<file path="src/rtl/x_23k640_arb_if.sv">
// Bus bundle between two requesters, the round-robin arbiter and the 23K640 data engine.
// Handshake: a requester holds valid and its fields stable until the engine's accept in the same cycle.
interface x_23k640_arb_if #(
    parameter int MAX_BURST = 4
);
    localparam int CW = $clog2(MAX_BURST) + 1;

    logic        i_valid_0;
    logic        i_valid_1;
    logic        o_accept_0;
    logic        o_accept_1;
    logic        i_rd_n_wr_0;
    logic        i_rd_n_wr_1;
    logic [15:0] i_addr_0;
    logic [15:0] i_addr_1;
    logic [7:0]  i_wdata_0;
    logic [7:0]  i_wdata_1;
    logic        o_ready_0;
    logic        o_ready_1;
    logic [7:0]  o_rdata;

    logic        o_valid;
    logic        i_accept;
    logic        o_rd_n_wr;
    logic [15:0] o_addr;
    logic [7:0]  o_wdata;
    logic        i_ready;
    logic [7:0]  i_rdata;

    logic        o_err;

    // Observability of the arbiter's internal state.
    logic          dbg_owner;
    logic [CW-1:0] dbg_burst_cnt;
    logic          dbg_rd_pend;
    logic          dbg_rd_tag;

    modport slave (
        input  i_valid_0, i_valid_1, i_rd_n_wr_0, i_rd_n_wr_1,
               i_addr_0, i_addr_1, i_wdata_0, i_wdata_1,
               i_accept, i_ready, i_rdata,
        output o_accept_0, o_accept_1, o_ready_0, o_ready_1, o_rdata,
               o_valid, o_rd_n_wr, o_addr, o_wdata, o_err,
               dbg_owner, dbg_burst_cnt, dbg_rd_pend, dbg_rd_tag
    );

    modport master (
        output i_valid_0, i_valid_1, i_rd_n_wr_0, i_rd_n_wr_1,
               i_addr_0, i_addr_1, i_wdata_0, i_wdata_1,
               i_accept, i_ready, i_rdata,
        input  o_accept_0, o_accept_1, o_ready_0, o_ready_1, o_rdata,
               o_valid, o_rd_n_wr, o_addr, o_wdata, o_err,
               dbg_owner, dbg_burst_cnt, dbg_rd_pend, dbg_rd_tag
    );
endinterface

</file>
<file path="src/rtl/x_23k640_arb.sv">
// Two-requester round-robin arbiter for the 23K640 engine: burst-limited grant holding
// and read-completion steering back to the issuing requester.
module x_23k640_arb #(
    parameter int MAX_BURST = 4
) (
    input  logic            i_clk,
    input  logic            i_rst_n,
    x_23k640_arb_if.slave   bus
);
    localparam int CW = $clog2(MAX_BURST) + 1;
    localparam logic [CW-1:0] LAST = CW'(MAX_BURST - 1);

    logic          owner;
    logic [CW-1:0] burst_cnt;
    logic          rd_pend;
    logic          rd_tag;
    logic          err;

    logic valid_own;
    logic valid_oth;

    assign valid_own = owner ? bus.i_valid_1 : bus.i_valid_0;
    assign valid_oth = owner ? bus.i_valid_0 : bus.i_valid_1;

    // owner only moves on an edge where its request was accepted or is idle,
    // so the engine never sees the fields change mid-request.
    assign bus.o_valid   = valid_own;
    assign bus.o_rd_n_wr = owner ? bus.i_rd_n_wr_1 : bus.i_rd_n_wr_0;
    assign bus.o_addr    = owner ? bus.i_addr_1    : bus.i_addr_0;
    assign bus.o_wdata   = owner ? bus.i_wdata_1   : bus.i_wdata_0;

    assign bus.o_accept_0 = bus.i_accept & ~owner;
    assign bus.o_accept_1 = bus.i_accept &  owner;

    assign bus.o_ready_0 = bus.i_ready & rd_pend & ~rd_tag;
    assign bus.o_ready_1 = bus.i_ready & rd_pend &  rd_tag;
    assign bus.o_rdata   = bus.i_rdata;
    assign bus.o_err     = err;

    assign bus.dbg_owner     = owner;
    assign bus.dbg_burst_cnt = burst_cnt;
    assign bus.dbg_rd_pend   = rd_pend;
    assign bus.dbg_rd_tag    = rd_tag;

    always_ff @(posedge i_clk or negedge i_rst_n) begin
        if (!i_rst_n) begin
            owner     <= 1'b0;
            burst_cnt <= '0;
            rd_pend   <= 1'b0;
            rd_tag    <= 1'b0;
            err       <= 1'b0;
        end else begin
            if (bus.i_accept && (burst_cnt == LAST) && valid_oth) begin
                owner     <= ~owner;
                burst_cnt <= '0;
            end else if (bus.i_accept) begin
                if (burst_cnt != LAST) begin
                    burst_cnt <= burst_cnt + 1'b1;
                end
            end else if (!valid_own && valid_oth) begin
                owner     <= ~owner;
                burst_cnt <= '0;
            end

            // A new read accept takes precedence over a completion in the same cycle.
            if (bus.i_accept && bus.o_rd_n_wr) begin
                rd_pend <= 1'b1;
                rd_tag  <= owner;
            end else if (bus.i_ready) begin
                rd_pend <= 1'b0;
            end

            if ((bus.i_ready && !rd_pend) || (bus.i_accept && !valid_own)) begin
                err <= 1'b1;
            end
        end
    end
endmodule
</file>
<file path="src/flat_wrapper.sv">
// flat-port wrapper written by rule: the top's interface ports become plain ports
module x_23k640_arb_flat 
#(
    parameter int MAX_BURST = 4
)
  (i_clk, i_rst_n, bus_i_valid_0, bus_i_valid_1, bus_i_rd_n_wr_0, bus_i_rd_n_wr_1, bus_i_addr_0, bus_i_addr_1, bus_i_wdata_0, bus_i_wdata_1, bus_i_accept, bus_i_ready, bus_i_rdata, bus_o_accept_0, bus_o_accept_1, bus_o_ready_0, bus_o_ready_1, bus_o_rdata, bus_o_valid, bus_o_rd_n_wr, bus_o_addr, bus_o_wdata, bus_o_err, bus_dbg_owner, bus_dbg_burst_cnt, bus_dbg_rd_pend, bus_dbg_rd_tag);
  x_23k640_arb_if #(.MAX_BURST(MAX_BURST)) bus_i ();
  input  logic i_clk;
  input  logic i_rst_n;
  input wire logic [$bits(bus_i.i_valid_0)-1:0] bus_i_valid_0;
  input wire logic [$bits(bus_i.i_valid_1)-1:0] bus_i_valid_1;
  input wire logic [$bits(bus_i.i_rd_n_wr_0)-1:0] bus_i_rd_n_wr_0;
  input wire logic [$bits(bus_i.i_rd_n_wr_1)-1:0] bus_i_rd_n_wr_1;
  input wire logic [$bits(bus_i.i_addr_0)-1:0] bus_i_addr_0;
  input wire logic [$bits(bus_i.i_addr_1)-1:0] bus_i_addr_1;
  input wire logic [$bits(bus_i.i_wdata_0)-1:0] bus_i_wdata_0;
  input wire logic [$bits(bus_i.i_wdata_1)-1:0] bus_i_wdata_1;
  input wire logic [$bits(bus_i.i_accept)-1:0] bus_i_accept;
  input wire logic [$bits(bus_i.i_ready)-1:0] bus_i_ready;
  input wire logic [$bits(bus_i.i_rdata)-1:0] bus_i_rdata;
  output wire logic [$bits(bus_i.o_accept_0)-1:0] bus_o_accept_0;
  output wire logic [$bits(bus_i.o_accept_1)-1:0] bus_o_accept_1;
  output wire logic [$bits(bus_i.o_ready_0)-1:0] bus_o_ready_0;
  output wire logic [$bits(bus_i.o_ready_1)-1:0] bus_o_ready_1;
  output wire logic [$bits(bus_i.o_rdata)-1:0] bus_o_rdata;
  output wire logic [$bits(bus_i.o_valid)-1:0] bus_o_valid;
  output wire logic [$bits(bus_i.o_rd_n_wr)-1:0] bus_o_rd_n_wr;
  output wire logic [$bits(bus_i.o_addr)-1:0] bus_o_addr;
  output wire logic [$bits(bus_i.o_wdata)-1:0] bus_o_wdata;
  output wire logic [$bits(bus_i.o_err)-1:0] bus_o_err;
  output wire logic [$bits(bus_i.dbg_owner)-1:0] bus_dbg_owner;
  output wire logic [$bits(bus_i.dbg_burst_cnt)-1:0] bus_dbg_burst_cnt;
  output wire logic [$bits(bus_i.dbg_rd_pend)-1:0] bus_dbg_rd_pend;
  output wire logic [$bits(bus_i.dbg_rd_tag)-1:0] bus_dbg_rd_tag;
  assign bus_i.i_valid_0 = bus_i_valid_0;
  assign bus_i.i_valid_1 = bus_i_valid_1;
  assign bus_i.i_rd_n_wr_0 = bus_i_rd_n_wr_0;
  assign bus_i.i_rd_n_wr_1 = bus_i_rd_n_wr_1;
  assign bus_i.i_addr_0 = bus_i_addr_0;
  assign bus_i.i_addr_1 = bus_i_addr_1;
  assign bus_i.i_wdata_0 = bus_i_wdata_0;
  assign bus_i.i_wdata_1 = bus_i_wdata_1;
  assign bus_i.i_accept = bus_i_accept;
  assign bus_i.i_ready = bus_i_ready;
  assign bus_i.i_rdata = bus_i_rdata;
  assign bus_o_accept_0 = bus_i.o_accept_0;
  assign bus_o_accept_1 = bus_i.o_accept_1;
  assign bus_o_ready_0 = bus_i.o_ready_0;
  assign bus_o_ready_1 = bus_i.o_ready_1;
  assign bus_o_rdata = bus_i.o_rdata;
  assign bus_o_valid = bus_i.o_valid;
  assign bus_o_rd_n_wr = bus_i.o_rd_n_wr;
  assign bus_o_addr = bus_i.o_addr;
  assign bus_o_wdata = bus_i.o_wdata;
  assign bus_o_err = bus_i.o_err;
  assign bus_dbg_owner = bus_i.dbg_owner;
  assign bus_dbg_burst_cnt = bus_i.dbg_burst_cnt;
  assign bus_dbg_rd_pend = bus_i.dbg_rd_pend;
  assign bus_dbg_rd_tag = bus_i.dbg_rd_tag;
  x_23k640_arb #(.MAX_BURST(MAX_BURST)) u_core (.i_clk(i_clk), .i_rst_n(i_rst_n), .bus(bus_i));
endmodule
</file>
<file path="config.mk">
export PLATFORM = asap7
export DESIGN_NAME = x_23k640_arb_flat
export DESIGN_NICKNAME = d
export VERILOG_FILES = /design/src/rtl/x_23k640_arb_if.sv /design/src/rtl/x_23k640_arb.sv /design/src/flat_wrapper.sv
export SDC_FILE = /design/constraint.sdc
export NUM_CORES = 1
export LEC_CHECK = 0
export ABC_AREA = 1
export BUFFER_PORTS_ARGS = -buffer_cell BUFx2_ASAP7_75t_R
export CAP_MARGIN = 20
export CORE_MARGIN = 1
export CORE_UTILIZATION = 41
export CORNER = BC
export DETAILED_ROUTE_END_ITERATION = 10
export PLACE_DENSITY_LB_ADDON = 0.08
export SLEW_MARGIN = 25
export SYNTH_ARGS = -nofsm -noshare
export SYNTH_HDL_FRONTEND = slang
export SYNTH_SLANG_ARGS = --single-unit
export TNS_END_PERCENT = 50
</file>
<file path="constraint.sdc">
# times in ps, capacitances in fF
create_clock -name i_clk -period 335 [get_ports i_clk]
set_input_delay 16.75 -clock i_clk [delete_from_list [all_inputs] [get_ports i_clk]]
set_output_delay 16.75 -clock i_clk [all_outputs]
set_load 1 [all_outputs]
</file>
==> results of run 1 <==
sequential cells by signal (all words and copies together), names as in the netlist:
signal                    flops
u_core.bus.o_err              1
u_core.bus.dbg_owner          1
u_core.bus.dbg_rd_tag         1
u_core.bus.dbg_burst_cnt      3
u_core.bus.dbg_rd_pend        1
final cells by class:
type | count | share of cell area (%)
clock buffers | 4 | 1.40
inverters | 11 | 2.72
multi-input cells | 88 | 42.3
flip-flops and latches | 7 | 12.7
well taps | 42 | 5.86
tie cells | 7 | 1.47
repair buffers | 96 | 33.6
synthesized netlist by cell type, drive strengths merged:
master	count
AOI21	4
AND2	25
DFFASRHQN	7
AO21	26
NOR2	3
TIEHI	1
NOR3	1
NAND2	15
AO22	1
NAND3	3
OAI21	7
AND3	2
BUF	16
INV	11
AO221	1
power by group through the flow:
stage                     Sequential, W  Combinational, W  Clock (W)
after floorplan               0.0000542          0.000240          0
after global placement        0.0000573          0.000301          0
after detailed placement      0.0000578          0.000304          0
after CTS                     0.0000571          0.000305  0.0000284
after global routing          0.0000579          0.000316  0.0000295
final                         0.0000570          0.000302  0.0000285
worst register-to-register path: cells and delay by family (launching register included):
| family | cells | stage delay (ps) |
|---|---|---|
| simple gates | 4 | 66 |
| compound gates | 1 | 14 |
| flops | 1 | 52 |
| buf+inv | 1 | 39 |
what timing repair did:
item                      4_1_cts  5_1_grt
setup buffers                   0        0
hold endpoints to repair        8        0
hold buffers                    3        0
routing by layer:
metal	wire length (um)	up-vias
M1	-	561
M2	122	660
M3	172	115
M4	64	70
M5	55	0
M6	0	0
M7	0	-
through the flow:
stage	util (%)	cells
4_1_cts	64.4	255
3_5_place_dp	62.8	248
5_1_grt	64.4	255
2_1_floorplan	-	129
6_report	64.4	255
3_3_place_gp	62.8	248
logic make-up after synthesis:
kind of cell / count (synthesis) / synth area share (%)
compound gates: 39 / 28.2
flops: 7 / 19.4
buf+inv: 27 / 15.5
simple gates: 49 / 36.5
other cells: 1 / 0.321
worst max-delay path by stage:
stage | startpoint | endpoint | slack (ps) | cells past startpoint
floorplan | u_core.bus.dbg_owner | u_core.bus.dbg_burst_cnt[0] | 190 | 8
global route | u_core.bus.dbg_owner | bus_o_addr[4] | 131 | 4
CTS | u_core.bus.dbg_owner | bus_o_wdata[7] | 139 | 4
finish | u_core.bus.dbg_owner | bus_o_wdata[1] | 137 | 4
global placement | u_core.bus.dbg_owner | u_core.bus.dbg_owner | 157 | 6
detailed placement | u_core.bus.dbg_owner | u_core.bus.dbg_owner | 154 | 6
==> reports/results.ini, run 1 <==
[run_status]
status=completed

[power]
p_clk_share_pct=7.4
p_switching_w=0.000174
p_leak_nw=11.9
seqPwrFrac_pct=14.7
pwr-share-comb_pct=77.9
vdd_ir_drop_max_mv=12.6
netSwitchingFraction_pct=45.0
p_int_w=0.000213
powerDensity_mw_per_mm2=18500
total_power_w=0.000387

[synthesis]
synth.top_cell.area_share_pct=19.4
ys_warn_count=1
synthDistinctLibCells=22
ys_ff_latch=7
synth_area_leaders=DFFASRHQNx1 (19%), AO21x1 (17%), AND2x2 (16%)
avgSynthCellArea_um2=0.111
ys_seq_area_share_pct=19.4
netlist_area_um2=13.6
synth_top_cell_by_area=DFFASRHQNx1
synth_cells=123

[timing]
rsz0062_at_grt=false
fin_crit_sh_pct=59.1
fin_crit_ps=198
slew_violations=0
max_slew_margin_pct=80.0
layout_setup_ws_ps=137
hold_slack_ps=2.48
report.final.hold_viol_count=0
fin_skew_ps=0.622
clock.fmax_ghz=5.05
timing.setup.tns_ps=0
setup_violations=0
worstMarginPinSlew_ps=64.0

[setup_path]
worstPathArrival_ps=181
cp_slowest_cell=DFFASRHQNx1
cp_max_fo=34
crit_chain=BUFx3 -> AND2x2 -> AO21x1 -> BUFx2
cp-start-kind=flop
rrSetupSlack_ps=150
crit_family=buffers and inverters
r2r-start=u_core.bus.dbg_owner
end_kind=output port
critical_path_required_ps=318
crit_type=flop to output port
cp_num_buf_inv=2
r2r-end=u_core.bus.dbg_owner
max_stage_delay_ps=52
r2r_cells=6

[global_routing]
grt_pass1_wl_um=630
grt.m3_usage_pct=14.9
grt_max_degree=35
grt-ovfl-total=0
top_usage_layer=M3
track_usage_pct=8.24
grt_util_m2_pct=14.7
grt_use_m4_pct=4.62
grt_pass1_vias=1452

[floorplanning]
initial_utilization_pct=42.0
die_w_um=7.77
pin_count=109
die_h_um=7.77
dieArea_um2=60.4
design.core.area_um2=32.5
rows=21

[min_path]
hold_path_class=input port to flop
worstHoldStart=bus_i_rd_n_wr_1
hold_path_depth=2
whs_endpoint=u_core.bus.dbg_rd_tag

[final_layout]
multi_input_area_um2=8.84
area_delta_synth_final_pct=53.1
finalInstanceArea_um2=20.9
layout_commonest_cell=BUFx2
nFillCells=218
antennaDiodeCount=0
ff_latch_area_um2=2.65
nets=278
drive_above_1_share_pct=63.8
final_cell_mix=BUFx2 (99), AO21x1 (26), AND2x2 (25), NAND2x1 (9), INVx1 (8)

[route]
first_pass_iters=3
drt-vias-per-instance=5.51
via_count=1406
drc=0
antenna_left=0
drt_iter0_markers=28
finalWirelength_um=416
avgRoutedWirePerCell_um=1.63

[clock_tree]
path_clk_slew_ps=12
cts_resized=0
cts_buffers=3
tritoncts=built
cts_sinks=7
htreeDepth=1
cts_max_path_buffers=2
root_buffer=BUFx2
clk_latency_ps=28

[placed_design]
io_buffers=92
placed_area_um2=20.4
gp_congestion=0.505
hpwl_um=365
pre_cts_ws_ps=154

[job]
cap_violations=0

Power figures use the tool's default switching activity.
==> run 2: changes to the inputs <==
Settings changed: CORE_UTILIZATION 41 to 38.
Clock period 335 ps to 190 ps, I/O delays scaled along.
==> run 2 against run 1 <==
  * Critical path depth unchanged
  * Sequential cell count unchanged
  * Core utilization fell by 1.6 points
  * Cell count up 1.2%
  * Sequential share of layout area down 0.16 points
  * Total power up 78%
  * Clock-buffer cell count stayed put
  * Global-route usage is 0.81 points lower
  * Non-clock buffer count rose by 3
  * Critical path type unchanged
==> reports/results.ini, run 2 (synthesized netlist as in run 1, its figures left out) <==
[setup_path]
max_stage_delay_ps=56  ; +4 ps
critical_path_required_ps=181  ; -138 ps
crit_chain=BUFx4f -> AND2x2 -> AO21x1 -> BUFx2
cp_num_buf_inv=2  ; unchanged
crit_type=flop to output port
cp_max_fo=27  ; -21%
crit_family=flip-flops
cp-start-kind=flop
worstPathArrival_ps=171  ; -10 ps
cp_slowest_cell=DFFASRHQNx1
end_kind=output port

[timing]
fin_crit_ps=180
rsz0062_at_grt=false
worstMarginPinSlew_ps=46.4  ; -17.6 ps
max_slew_margin_pct=85.5  ; +5.5 points
timing.setup.tns_ps=0  ; unchanged
fin_crit_sh_pct=95.0
report.final.hold_viol_count=0  ; unchanged
slew_violations=0  ; unchanged
hold_slack_ps=2.34  ; -0.149 ps
clock.fmax_ghz=5.54
fin_skew_ps=1.63  ; +1.01 ps
setup_violations=0  ; unchanged

[floorplanning]
die_w_um=7.99  ; +2.9%
design.core.area_um2=33.7  ; +3.8%
die_h_um=7.99  ; +2.9%
dieArea_um2=63.9  ; +5.8%
initial_utilization_pct=40.5  ; -1.5 points
pin_count=109  ; unchanged
rows=21  ; unchanged

[global_routing]
grt_max_degree=30  ; -14%
grt_pass1_wl_um=624  ; -0.95%
grt-ovfl-total=0  ; unchanged
top_usage_layer=M2
track_usage_pct=7.43  ; -0.81 points
grt_use_m4_pct=2.26  ; -2.4 points
grt.m3_usage_pct=13.1  ; -1.9 points
grt_pass1_vias=1413  ; -2.7%
grt_util_m2_pct=15.4  ; +0.75 points

[power]
p_leak_nw=12.1  ; +1.5%
vdd_ir_drop_max_mv=8.85  ; -30%
powerDensity_mw_per_mm2=32500  ; +76%

[route]
drt-vias-per-instance=5.36  ; -2.8%
first_pass_iters=2  ; -1
drc=0  ; unchanged
avgRoutedWirePerCell_um=1.53  ; -6.4%
finalWirelength_um=394  ; -5.3%
via_count=1383  ; -1.6%
antenna_left=0  ; unchanged
drt_iter0_markers=17  ; -39%

[placed_design]
gp_congestion=0.527  ; +4.3%
io_buffers=92  ; unchanged
hpwl_um=350  ; -4.0%
placed_cells=249  ; +0.40%

[clock_tree]
cts_max_path_buffers=2  ; unchanged
cts_setup_buffers=0  ; unchanged
path_clk_slew_ps=12  ; about the same
htreeDepth=1  ; unchanged
root_buffer=BUFx2
cts_buffers=3  ; unchanged
clk_latency_ps=27  ; about the same
tritoncts=built
cts_sinks=7  ; unchanged

[final_layout]
stdcell_count=258  ; +1.2%
final_cell_mix=BUFx2 (101), AO21x1 (26), AND2x2 (25), NAND2x1 (9), INVx1 (8)
drive_above_1_share_pct=64.4  ; +0.50 points
area_delta_synth_final_pct=55.0
largest_reg_flops=3  ; unchanged
antennaDiodeCount=0  ; unchanged
nets=281  ; +1.1%
layout_commonest_cell=BUFx2
nFillCells=217  ; -0.46%
multi_input_area_um2=8.84  ; unchanged
ff_latch_area_um2=2.65  ; unchanged

[job]
cap_violations=0  ; unchanged

[min_path]
hold_path_class=input port to flop

[run_status]
status=completed

==> run 2: changes by cell type in the layout (fill, tap and decap cells not counted), sizes merged <==
cell,previous run,this run
BUF,100,103
==> run 2: worst reg2reg max path, stage delays in order (launching register included) <==
cell         delay [ps]
DFFASRHQNx1          56
INVx5                22
NAND2x1              27
NAND2x2              15
NOR2x1               16
OAI21x1              12
NAND2x2               9
==> run 2: where the power goes <==
group          switching [W]  internal [W]
clock network      0.0000206     0.0000277
logic               0.000262      0.000276
registers          0.0000251     0.0000771
total               0.000308      0.000381
==> run 2: final timing paths <==
path	startpoint	to	slack (ps)	cells past startpoint
worst max-delay path	u_core.bus.dbg_owner	bus_o_addr[1]	10	4
worst min-delay path	bus_i_ready	u_core.bus.dbg_rd_pend	2	3
worst max register to register	u_core.bus.dbg_owner	u_core.bus.dbg_burst_cnt[1]	22	6
worst min register to register	u_core.bus.dbg_rd_pend	u_core.bus.dbg_rd_pend	41	1
max in group asynchronous	i_rst_n	u_core.bus.o_err	166	4
min in group asynchronous	i_rst_n	u_core.bus.dbg_rd_pend	11	4
==> run 2: timing repair <==
item	CTS	global route
hold endpoints to repair	9	2
gates resized for setup	0	1
hold buffers	4	1
endpoints found under the setup margin	0	4
==> run 2: final cells by class <==
class	instances	area share, %
clock buffer	4	1.38
tie	7	1.45
tap	42	5.79
multi-input combinational	88	41.8
inverter	11	2.69
sequential	7	12.5
timing repair buffer	99	34.4
==> run 2: metal layers <==
layer,wire length [um],share of wire [%]
M7,0,0
M3,167,42
M6,0,0
M2,137,35
M4,38,9.6
M5,51,13
==> run 2: metrics by stage <==
| step | utilization [%] | instance area (um^2) | power (W) | worst slack [ps] |
|---|---|---|---|---|
| after floorplan | - | 13.9 | 0.000519 | 45.5 |
| after global placement | 60.8 | 20.5 | 0.000637 | 26.0 |
| after detailed placement | 60.8 | 20.5 | 0.000643 | 23.3 |
| after CTS | 62.5 | 21.1 | 0.000692 | 7.78 |
| after global routing | 62.8 | 21.2 | 0.000719 | 3.89 |
| final | 62.8 | 21.2 | 0.000689 | 9.50 |
==> run 3: changes to the inputs <==
Settings changed: REMOVE_ABC_BUFFERS from default to 1.
==> run 3 against run 2 <==
  * Clock skew grew 0.45 ps
  * Non-clock buffer count grew 2
  * Combinational power up 2%
  * Routed wire length grew 2.8%
  * Worst setup slack improved by 0.13 ps
  * Critical path depth stayed put
  * Global-route usage is 0.35 points higher
  * Total power increased by 6.9%
  * Core utilization rose by 1.1 points
  * Clock-buffer cell count stayed put
  * Worst hold slack worse by 1.5 ps
  * Critical path type unchanged
==> reports/results.ini, run 3 (synthesized netlist as in run 1, its figures left out) <==
[run_status]
status=completed

[power]
p_clk_share_pct=10.9  ; +3.9 points
powerDensity_mw_per_mm2=34200  ; +5.1%
pwr-share-comb_pct=74.9  ; -3.2 points
p_int_w=0.000422  ; +11%
p_switching_w=0.000314  ; +2.1%
p_leak_nw=12.5  ; +3.0%
netSwitchingFraction_pct=42.7  ; -2.0 points
vdd_ir_drop_max_mv=6.21  ; -30%
seqPwrFrac_pct=14.3  ; -0.6 points

[clock_tree]
cts_buffers=3  ; unchanged
cts_sinks=7  ; unchanged
htreeDepth=1  ; unchanged
cts_resized=0  ; unchanged
root_buffer=BUFx2
path_clk_slew_ps=13  ; +2 ps
cts_max_path_buffers=2  ; unchanged
tritoncts=built
clk_latency_ps=29  ; about the same

[global_routing]
grt_pass1_vias=1439  ; +1.8%
grt_max_degree=30  ; unchanged
track_usage_pct=7.79  ; +0.35 points
grt-ovfl-total=0  ; unchanged
grt_pass1_wl_um=658  ; +5.4%

[setup_path]
max_stage_delay_ps=61  ; +5 ps
crit_family=flip-flops
cp_num_buf_inv=2  ; unchanged
cp_max_fo=28  ; +3.7%
r2r_cells=6  ; unchanged
rrSetupSlack_ps=16  ; -6 ps
worstPathArrival_ps=171  ; about the same
crit_chain=BUFx6f -> AND2x2 -> AO21x1 -> BUFx2
end_kind=output port
crit_type=flop to output port
cp_slowest_cell=DFFASRHQNx1
r2r-start=u_core.bus.dbg_owner
cp-start-kind=flop
cp.depth=4  ; unchanged
critical_path_required_ps=181  ; about the same
r2r-end=u_core.bus.dbg_burst_cnt[1]

[route]
antenna_left=0  ; unchanged
first_pass_iters=2  ; unchanged
finalWirelength_um=405  ; +2.8%
via_count=1430  ; +3.4%
drc=0  ; unchanged
drt-vias-per-instance=5.50  ; +2.6%
avgRoutedWirePerCell_um=1.56  ; +2.0%
drt_iter0_markers=19  ; +2

[min_path]
hold_path_depth=3  ; unchanged
worstHoldStart=bus_i_ready
whs_endpoint=u_core.bus.dbg_rd_pend
hold_path_class=input port to flop

[placed_design]
hpwl_um=354  ; +1.1%
placed_area_um2=20.5  ; +0.28%
placed_cells=249  ; unchanged
gp_congestion=0.539  ; +2.2%
io_buffers=92  ; unchanged

[timing]
rsz0062_at_grt=false
slew_violations=0  ; unchanged
fin_skew_ps=2.08  ; +0.448 ps
fin_crit_sh_pct=94.9  ; about the same
worstMarginPinSlew_ps=51.8  ; +5.49 ps
max_slew_margin_pct=83.8  ; -1.7 points
setup_violations=0  ; unchanged
clock.fmax_ghz=5.54  ; about the same
report.final.hold_viol_count=0  ; unchanged
fin_crit_ps=180  ; -0.128 ps

[final_layout]
nets=283  ; +0.71%
drive_above_1_share_pct=64.7  ; +0.33 points
final_cell_mix=BUFx2 (100), AO21x1 (26), AND2x2 (25), NAND2x1 (9), INVx1 (8)
antennaDiodeCount=0  ; unchanged
ff_latch_area_um2=2.65  ; unchanged
stdcell_count=260  ; +0.78%
multi_input_area_um2=8.84  ; unchanged
layout_commonest_cell=BUFx2
nFillCells=198  ; -8.8%
area_delta_synth_final_pct=57.7
largest_reg_flops=3  ; unchanged
finalInstanceArea_um2=21.5  ; +1.7%

[floorplanning]
design.core.area_um2=33.7  ; unchanged
dieArea_um2=63.9  ; unchanged
die_h_um=7.99  ; unchanged
die_w_um=7.99  ; unchanged
rows=21  ; unchanged
pin_count=109  ; unchanged
initial_utilization_pct=40.5  ; unchanged

[job]
cap_violations=0  ; unchanged

[run 3: cell count changes in the layout (fill, tap and decap cells not counted)]
cell / delta
BUFx12: +1
BUFx2: -1
BUFx3: +2
BUFx4f: -1
BUFx6f: +1
[run 3: worst max-delay path by stage]
stage | slack [ps] | from | endpoint
floorplan | -51 | u_core.bus.dbg_owner | u_core.bus.dbg_owner
global placement | 13 | u_core.bus.dbg_owner | u_core.bus.dbg_burst_cnt[0]
detailed placement | 9 | u_core.bus.dbg_owner | u_core.bus.dbg_burst_cnt[1]
CTS | 3 | u_core.bus.dbg_owner | bus_o_wdata[1]
global route | 3 | u_core.bus.dbg_owner | bus_o_addr[4]
finish | 10 | u_core.bus.dbg_owner | bus_o_addr[4]
[run 3: what timing repair did]
action / CTS / global route
hold buffers: 5 / 0
endpoints found under the setup margin: 0 / 27
endpoints found under the hold margin: 9 / 0
setup buffers: 0 / 2
[run 3: power groups by stage]
stage	clock network [W]	registers [W]	logic, W
finish	0.0000801	0.000105	0.000551
global placement	0	0.000108	0.000535
global route	0.0000827	0.000106	0.000580
CTS	0.0000801	0.000108	0.000542
detailed placement	0	0.000109	0.000539
floorplan	0	0.000134	0.000329
[run 3: worst min-delay path, stage by stage]
cell and delay (ps):
BUFx2 10, BUFx2 15, OAI21x1 7
[run 3: stage by stage]
stage               setup TNS, ps  utilization, %  hold slack (ps)  setup WS (ps)  total power [W]
finish                          0            63.9            0.809           9.63         0.000736
global route                    0            63.9            0.833           3.23         0.000769
CTS                             0            63.4            0.580           2.56         0.000730
detailed placement              0            61.0             14.8           8.91         0.000648
global placement                0            61.0             14.9           13.5         0.000643
floorplan                    -211               -            -7.40          -51.1         0.000463
[run 3: final cells by class]
type                    instances  share of cell area, %
well taps                      42                   5.69
repair buffers                101                   34.8
multi-input cells              88                   41.1
tie cells                       7                   1.42
flip-flops and latches          7                   12.3
inverters                      11                   2.64
clock buffers                   4                   2.10
[run 3: layer usage]
layer,wire (um),vias up,track usage [%]
M1,-,571,-
M7,0,-,0
M3,150,118,13.2
M4,53,63,3.14
M5,66,8,6.65
M2,131,670,15.4
M6,3,0,0.978
